===== src/rtl/parity_frame_generator_if.sv =====
// Handshake bundle for parity_frame_generator.
// master: payload source / frame sink side; slave: the framer.
//
// Signals
//   in_data/in_wide/in_valid -> in_ready    payload push handshake
//   out_data/out_valid       -> out_ready   frame pop handshake
//   fifo_level, word_count                  status from the framer
//   inject_err                              parity corruption request
//                                           (PARITY_ERR_INJECT_EN only)
interface parity_frame_generator_if #(
    parameter int DEPTH   = 4,
    parameter int COUNT_W = 16
);
    localparam int LW = $clog2(DEPTH) + 1;

    logic [15:0]        in_data;
    logic               in_wide;
    logic               in_valid;
    logic               in_ready;
    logic [15:0]        out_data;
    logic               out_valid;
    logic               out_ready;
    logic [LW-1:0]      fifo_level;
    logic [COUNT_W-1:0] word_count;
`ifdef PARITY_ERR_INJECT_EN
    logic               inject_err;
`endif

    modport master (
        output in_data,
        output in_wide,
        output in_valid,
        input  in_ready,
        input  out_data,
        input  out_valid,
        output out_ready,
        input  fifo_level,
        input  word_count
`ifdef PARITY_ERR_INJECT_EN
        ,
        output inject_err
`endif
    );

    modport slave (
        input  in_data,
        input  in_wide,
        input  in_valid,
        output in_ready,
        output out_data,
        output out_valid,
        input  out_ready,
        output fifo_level,
        output word_count
`ifdef PARITY_ERR_INJECT_EN
        ,
        input  inject_err
`endif
    );
endinterface


===== src/rtl/parity_frame_generator.sv =====
// Transmit-side even-parity framer with a DEPTH-entry frame FIFO.
// Ports: clk, rst_n (async, active low), bus (parity_frame_generator_if.slave).
//
// Frames: narrow {1'b0, 6'b0, p, d[7:0]}, wide {1'b1, d[13:0], p};
// p makes the XOR of all 16 frame bits zero.
// Frames are encoded on push; the FIFO holds finished frames.
// Optional macro PARITY_ERR_INJECT_EN enables bus.inject_err, which
// inverts the parity bit of the frame pushed in that cycle.
module parity_frame_generator #(
    parameter int DEPTH   = 4,
    parameter int COUNT_W = 16
) (
    input logic                    clk,
    input logic                    rst_n,
    parity_frame_generator_if.slave bus
);
    localparam int PW = $clog2(DEPTH);
    localparam int LW = PW + 1;
    localparam logic [LW-1:0] FULL = LW'(DEPTH);

    logic [15:0]        mem_q [DEPTH];
    logic [15:0]        mem_d [DEPTH];
    logic [PW-1:0]      wr_ptr_q, wr_ptr_d;
    logic [PW-1:0]      rd_ptr_q, rd_ptr_d;
    logic [LW-1:0]      level_q, level_d;
    logic [COUNT_W-1:0] count_q, count_d;

    logic        push;
    logic        pop;
    logic        inj;
    logic        p_narrow;
    logic        p_wide;
    logic [15:0] frame;
    logic        unused_in_hi;

    // Bits [15:14] are never part of any payload.
    assign unused_in_hi = ^bus.in_data[15:14];

    // Both flags come only from the stored level, so in_ready never
    // depends on out_ready and an empty FIFO never falls through.
    assign bus.in_ready   = (level_q != FULL);
    assign bus.out_valid  = (level_q != '0);
    assign bus.out_data   = bus.out_valid ? mem_q[rd_ptr_q] : 16'h0000;
    assign bus.fifo_level = level_q;
    assign bus.word_count = count_q;

    assign push = bus.in_valid && bus.in_ready;
    assign pop  = bus.out_valid && bus.out_ready;

`ifdef PARITY_ERR_INJECT_EN
    assign inj = bus.inject_err;
`else
    assign inj = 1'b0;
`endif

    always_comb begin
        p_narrow = ^bus.in_data[7:0];
        p_wide   = ~^bus.in_data[13:0];
        if (bus.in_wide) begin
            frame = {1'b1, bus.in_data[13:0], p_wide ^ inj};
        end else begin
            frame = {7'b0000000, p_narrow ^ inj, bus.in_data[7:0]};
        end
    end

    always_comb begin
        mem_d    = mem_q;
        wr_ptr_d = wr_ptr_q;
        rd_ptr_d = rd_ptr_q;
        level_d  = level_q;
        count_d  = count_q;
        if (push) begin
            mem_d[wr_ptr_q] = frame;
            wr_ptr_d        = wr_ptr_q + PW'(1);
        end
        if (pop) begin
            rd_ptr_d = rd_ptr_q + PW'(1);
            count_d  = count_q + COUNT_W'(1);
        end
        unique case ({push, pop})
            2'b10:   level_d = level_q + LW'(1);
            2'b01:   level_d = level_q - LW'(1);
            default: level_d = level_q;
        endcase
    end

    always_ff @(posedge clk or negedge rst_n) begin
        if (!rst_n) begin
            for (int i = 0; i < DEPTH; i++) begin
                mem_q[i] <= 16'h0000;
            end
            wr_ptr_q <= '0;
            rd_ptr_q <= '0;
            level_q  <= '0;
            count_q  <= '0;
        end else begin
            mem_q    <= mem_d;
            wr_ptr_q <= wr_ptr_d;
            rd_ptr_q <= rd_ptr_d;
            level_q  <= level_d;
            count_q  <= count_d;
        end
    end
endmodule


===== src/flat_wrapper.sv =====
// flat-port wrapper written by rule: the top's interface ports become plain ports
module parity_frame_generator_flat 
#(
    parameter int DEPTH   = 4,
    parameter int COUNT_W = 16
)
  (clk, rst_n, bus_in_data, bus_in_wide, bus_in_valid, bus_in_ready, bus_out_data, bus_out_valid, bus_out_ready, bus_fifo_level, bus_word_count);
  parity_frame_generator_if #(.DEPTH(DEPTH), .COUNT_W(COUNT_W)) bus_i ();
  input logic clk;
  input logic rst_n;
  input wire logic [$bits(bus_i.in_data)-1:0] bus_in_data;
  input wire logic [$bits(bus_i.in_wide)-1:0] bus_in_wide;
  input wire logic [$bits(bus_i.in_valid)-1:0] bus_in_valid;
  output wire logic [$bits(bus_i.in_ready)-1:0] bus_in_ready;
  output wire logic [$bits(bus_i.out_data)-1:0] bus_out_data;
  output wire logic [$bits(bus_i.out_valid)-1:0] bus_out_valid;
  input wire logic [$bits(bus_i.out_ready)-1:0] bus_out_ready;
  output wire logic [$bits(bus_i.fifo_level)-1:0] bus_fifo_level;
  output wire logic [$bits(bus_i.word_count)-1:0] bus_word_count;
  assign bus_i.in_data = bus_in_data;
  assign bus_i.in_wide = bus_in_wide;
  assign bus_i.in_valid = bus_in_valid;
  assign bus_in_ready = bus_i.in_ready;
  assign bus_out_data = bus_i.out_data;
  assign bus_out_valid = bus_i.out_valid;
  assign bus_i.out_ready = bus_out_ready;
  assign bus_fifo_level = bus_i.fifo_level;
  assign bus_word_count = bus_i.word_count;
  parity_frame_generator #(.DEPTH(DEPTH), .COUNT_W(COUNT_W)) u_core (.clk(clk), .rst_n(rst_n), .bus(bus_i));
endmodule

===== config.mk =====
export PLATFORM = asap7
export DESIGN_NAME = parity_frame_generator_flat
export DESIGN_NICKNAME = d
export VERILOG_FILES = /design/src/rtl/parity_frame_generator_if.sv /design/src/rtl/parity_frame_generator.sv /design/src/flat_wrapper.sv
export SDC_FILE = /design/constraint.sdc
export NUM_CORES = 1
export LEC_CHECK = 0
export CELL_PAD_IN_SITES_DETAIL_PLACEMENT = 1
export CELL_PAD_IN_SITES_GLOBAL_PLACEMENT = 1
export CORE_ASPECT_RATIO = 2
export CORE_UTILIZATION = 45
export CORNER = TC
export CTS_CLUSTER_SIZE = 16
export DETAILED_ROUTE_END_ITERATION = 8
export DONT_BUFFER_PORTS = 1
export GPL_ROUTABILITY_DRIVEN = 0
export PLACE_DENSITY_LB_ADDON = 0.1
export SYNTH_ARGS = -nofsm -noshare
export SYNTH_HDL_FRONTEND = slang
export SYNTH_SLANG_ARGS = --single-unit

===== constraint.sdc =====
# times in ps, capacitances in fF
create_clock -name clk -period 340 [get_ports clk]
set_input_delay 51 -clock clk [delete_from_list [all_inputs] [get_ports clk]]
set_output_delay 51 -clock clk [all_outputs]
set_load 0.5 [all_outputs]

; ---- Yosys cells after proc, flatten, opt, wreduce, memory -nomap -nowiden
; Cells that the tools add are included.
[classes]
eq_ne = 3
bitwise = 2
mux = 9
addsub = 5
order_cmp = 3
n_reduce_logical = 7
[ops]
columns = operator, count
row1 = 16-bit two-way mux, 5
row2 = 64-bit bitwise mux, 1
row3 = 16-bit binary-select mux with 2-bit select, 1
row4 = 16-bit demux with 2-bit select, 1
row5 = 16-bit by 1-bit adder with 16-bit output (second input constant), 1
row6 = 14-bit XNOR reduction, 1
row7 = 8-bit XOR reduction, 1
row8 = 3-bit greater-or-equal comparator (second input constant), 2
row9 = 2-bit NOT with 3-bit output, 2
row10 = 3-bit case mux with 2 select lines, 1
row11 = 2-bit by 1-bit adder with 2-bit output (second input constant), 2
row12 = 3-bit by 1-bit adder with 3-bit output (second input constant), 1
row13 = 1-bit logical AND, 3
row14 = 3-bit by 1-bit less-than comparator with 1-bit output (second input constant), 1
row15 = 3-bit != test (second input constant), 1
row16 = 3-bit nonzero test, 1
row17 = 3-bit by 1-bit subtractor with 3-bit output (second input constant), 1
row18 = 2-bit by 1-bit == test with 1-bit output (second input constant), 1
row19 = 2-bit == test (second input constant), 1
row20 = 2-bit nonzero test, 1
[word_totals]
out_inout_bits = 37
inputBits = 21
elab_cells = 37
ff_bits = 87

; ---- Logic depth before layout (Yosys ltp)
[depth]
ltp_word = 6
depth_mapped = 7
ltp_nobuf = 6

; ---- Worst setup path after synthesis
; Ideal clock, no wire load.
[synth_path]
path_type = reg-to-reg
from = register u_core.level_q[1] (netlist: u_core.bus.fifo_level[1])
to = register u_core.count_q[15] (netlist: u_core.bus.word_count[15])
slack_ps = 13.0
setup_time_ps = 23.9
required_time_ps = 316.1
t_arrival_ps = 303.1
period_less_slack_ps = 327.0
path_stages_with_launch = 8
path_buffers = 2
path_cell_list = DFFASRHQNx1 AND3x2 OR5x1 BUFx3 OR5x1 BUFx3 OR4x1 XNOR2x1
[synth_via]
elab_chain_len = 2
[synth_rtl]
columns = element, line_no
row1 = "start, declared", parity_frame_generator.sv:25  ; logic [LW-1:0] level_q, level_d;
row2 = "start signal, assigned", parity_frame_generator.sv:100  ; level_q <= level_d;
row3 = 3-bit nonzero test, parity_frame_generator.sv:42  ; assign bus.out_valid = (level_q != '0);
row4 = 1-bit logical AND, parity_frame_generator.sv:48  ; assign pop = bus.out_valid && bus.out_ready;
row5 = "end signal, assigned", parity_frame_generator.sv:101  ; count_q <= count_d;
row6 = "end, declared", parity_frame_generator.sv:26  ; logic [COUNT_W-1:0] count_q, count_d;
; No other way between the ends.
; A chain may end at the register's enable or synchronous reset.

; ---- Final worst setup path
[layout_path]
from = register u_core.rd_ptr_q[0]
to = output port bus_out_data[14]
[layout_via]
elab_chain_len = 5
[layout_rtl]
columns = element, line_no
row1 = "start, declared", parity_frame_generator.sv:24  ; logic [PW-1:0] rd_ptr_q, rd_ptr_d;
row2 = "start signal, assigned", parity_frame_generator.sv:99  ; rd_ptr_q <= rd_ptr_d;
row3 = 2-bit NOT with 3-bit output (implied by the code), parity_frame_generator.sv:43  ; assign bus.out_data = bus.out_valid ? mem_q[rd_ptr_q] : 16'h0000;
row4 = 16-bit binary-select mux with 2-bit select, parity_frame_generator.sv:43
row5 = 16-bit two-way mux (implied by the code) (2 in series), parity_frame_generator.sv:43
row6 = 16-bit two-way mux, parity_frame_generator.sv:43
row7 = "end, declared", flat_wrapper.sv:15  ; output wire logic [$bits(bus_i.out_data)-1:0] bus_out_data;
; No other way between the ends. The select of a mux whose other input is x is not followed.

==> run_results.csv <==
group,metric,value,unit
synthesis,synth-compound-area-share,21.7,%
synthesis,yosysUniqueCellTypes,23,
critical_path,cp_num_buf_inv,1,
power_and_ir_drop,clockPowerShare,11.8,%
synthesis,synth_most_common_cell,"DFFASRHQNx1",
floorplan,die_h,19.6,um
placement,dp_hpwl,958,um
min_path,worst_hold_path_type,"in -> async",
critical_path,path_max_fanout,64,
cts,insertion_delay,65,ps
cts,clockBufferDepth,2,
timing,hold_viol,0,
route,m4_length,95,um
synthesis,synth-seq-cells,87,
final_layout,final_cells,714,
global_route,grt_max_degree,88,
status,status,"complete, no violations",
timing,fin_skew,5.33,ps
final_layout,final_core_util,51.6,%
timing,max_freq,2960,MHz
synthesis,synth_adder_area_share,0,%
critical_path,crit_path_top_delay_cell,"DFFASRHQNx1",
power_and_ir_drop,switchingPower,572,uW
synthesis,yosys-top-cells-area,"DFFASRHQNx1 (47%), OA21x2 (9.2%), NAND2x1 (8.9%)",
global_route,globalRouteTotalUtil,8.71,%
critical_path,cp_slowest_stage_delay,75,ps
cts,cts_tree,"built",
final_layout,fin_nets,600,
critical_path,crit_family,"compound AO/OA/AOI/OAI gates",
power_and_ir_drop,power.share.switching,35.6,%
critical_path,crit_path_start,"u_core.rd_ptr_q[0]",
floorplan,fp.dieArea,213,um2
final_layout,antennaDiodeCount,0,
route,dr_wl_m3,735,um
timing,setup_violations,0,
power_and_ir_drop,fin_total_pwr,1610,uW
synthesis,synth-async-reset-ratio,100,%
global_route,first_global_vias,4387,
synthesis,yosysWarnings,1,
cts,htreeDepth,3,
synthesis,synth-simple-area-share,16.9,%
timing,hold-worst-slack,7.09,ps
run,cap_violations,0,
timing,min_period,338,ps
floorplan,initial_core_util,45.7,%
placement,dpl.cell_count,695,
global_route,grt_pass1_wl,2.29,mm
synthesis,synth_commonest_cells,"DFFASRHQNx1 (87), NAND2x1 (71), OA21x2 (63), INVx1 (60), AO21x1 (40)",
route,via_count,4552,
route,ant_nets,0,
placement,port_buffers,0,
cts,clkTransAtPathRegs,27,ps
floorplan,pin_count,58,
critical_path,reg2reg_slack,29,ps
critical_path,r2r-start,"u_core.bus.word_count[1]",
cts,root_buffer,"BUFx4",
global_route,grt_overflow_total,0,
placement,dpl_worst_slack,29.4,ps
timing,slew_headroom,54.2,%
critical_path,reg2regPathDepth,5,
power_and_ir_drop,powerDensity,20300,nW/um2
route,drt-m2-wl,552,um
final_layout,area_growth,13.1,%
synthesis,yosys.area.top_type,"DFFASRHQNx1",
synthesis,syn_avg_cell_area,0.142,um2
timing,rsz0062_at_grt,"yes",
route,drc_errors,0,
power_and_ir_drop,pwr-share-comb,50.9,%
timing,fin_ws,1.92,ps
timing,slew_violations,0,
cts,cts.sinks,87,
floorplan,num_rows,65,
synthesis,synth_comb_area_leader,"compound AO/OA/AOI/OAI gates",
synthesis,synthDominantCellAreaShare,47.1,%
synthesis,seq_area_frac_synth,47.1,%
timing,worstMarginPinSlew,147,ps
synthesis,synth_cells,492,
synthesis,synth_xor_area_share,7.39,%
critical_path,reg2reg_to,"u_core.bus.word_count[15]",
timing,finalCritPeriodShare,99.4,%
route,wire_per_inst,1.99,um
critical_path,critical_path_class,"reg -> out",
power_and_ir_drop,p_int,1030,uW
critical_path,crit_chain,"BUFx12, OA211x2, OA21x2",
route,drtIter0Drc,104,
power_and_ir_drop,vdd_ir_drop_max,6.22,mV
synthesis,synth_flop_cell,"DFFASRHQNx1",
power_and_ir_drop,p_leak,0.0494,uW
floorplan,die_x,10.8,um
floorplan,core,154,um2
route,finalWirelength,1.42,mm
critical_path,end_kind,"primary output",
route,drtPass1Iterations,3,
critical_path,cp-start-kind,"register",
critical_path,critPathArrivalTime,287,ps
cts,cts_made_buffers,9,
route,viasPerCell,6.38,
critical_path,cp_data_required_time,289,ps
final_layout,drive_above_1_share,33.4,%
synthesis,synth_area,70.1,um2
power_and_ir_drop,seqPwrFrac,37.2,%
==> registers in the layout, summed over array words and instances, names as in the netlist <==
register               cells
u_core.rd_ptr_q            2
u_core.wr_ptr_q            2
u_core.mem_q              64
u_core.bus.word_count     16
u_core.bus.fifo_level      3
==> cell usage in the layout, fill, tap and decap left out, drive strengths merged, types with 11 or more instances in the layout <==
master      n
AND2       21
NAND2      71
AO21       40
XNOR2      31
DFFASRHQN  87
TIEHI      87
OR3        15
BUF        32
AND3       11
OA211      37
INV        64
OA21       63
==> timing repair <==
item	CTS	global route
endpoints found under the setup margin	1	15
pin swaps	0	2
endpoints found under the hold margin	89	0
setup buffers	0	0
gates cloned	0	0
hold buffers	3	0
==> cell type report <==
class	count	area [um2]
well taps	130	3.79
clock inverters	4	0.321
flip-flops and latches	87	33.0
fillers	1079	74.2
repair buffers	20	2.07
multi-input cells	314	32.2
inverters	60	2.62
clock buffers	12	1.47
tie cells	87	3.81
==> per-stage QoR <==
step                area (um2)  TNS (ps)
floorplan                 73.8         0
global placement          77.1         0
detailed placement        77.1         0
CTS                       79.2         0
global route              79.3     -1.30
finish                    79.3         0
==> power by group through the flow <==
stage          Clock, uW  Combinational [uW]  Sequential, uW
6_report             190                 818             598
3_5_place_dp           0                 815             608
5_1_grt              201                 868             607
2_1_floorplan          0                 714             603
3_3_place_gp           0                 807             607
4_1_cts              193                 826             599
==> per-layer routing <==
metal | track usage (%) | vias up | part of all wire (%)
M6 | 0 | 0 | 0
M3 | 17.7 | 167 | 52
M5 | 2.62 | 0 | 2.7
M4 | 2.08 | 39 | 6.7
M1 | - | 1694 | -
M7 | 0 | - | 0
M2 | 20.2 | 2652 | 39
==> how the worst max path moves through the flow <==
stage	to	slack, ps	cells past startpoint
final	bus_out_data[14]	2	3
after global routing	bus_out_data[12]	-0.8	4
after CTS	bus_out_data[12]	2	4
after detailed placement	u_core.bus.word_count[15]	29	5
after global placement	u_core.bus.word_count[15]	36	5
after floorplan	u_core.bus.word_count[15]	13	7
==> logic make-up after synthesis <==
kind of cell / count (synthesis)
AO/OA/AOI/OAI: 148
XOR/XNOR: 32
buffers and inverters: 90
flip-flops: 87
other: 1
AND/OR/NAND/NOR: 134
Power figures use the tool's default switching activity.
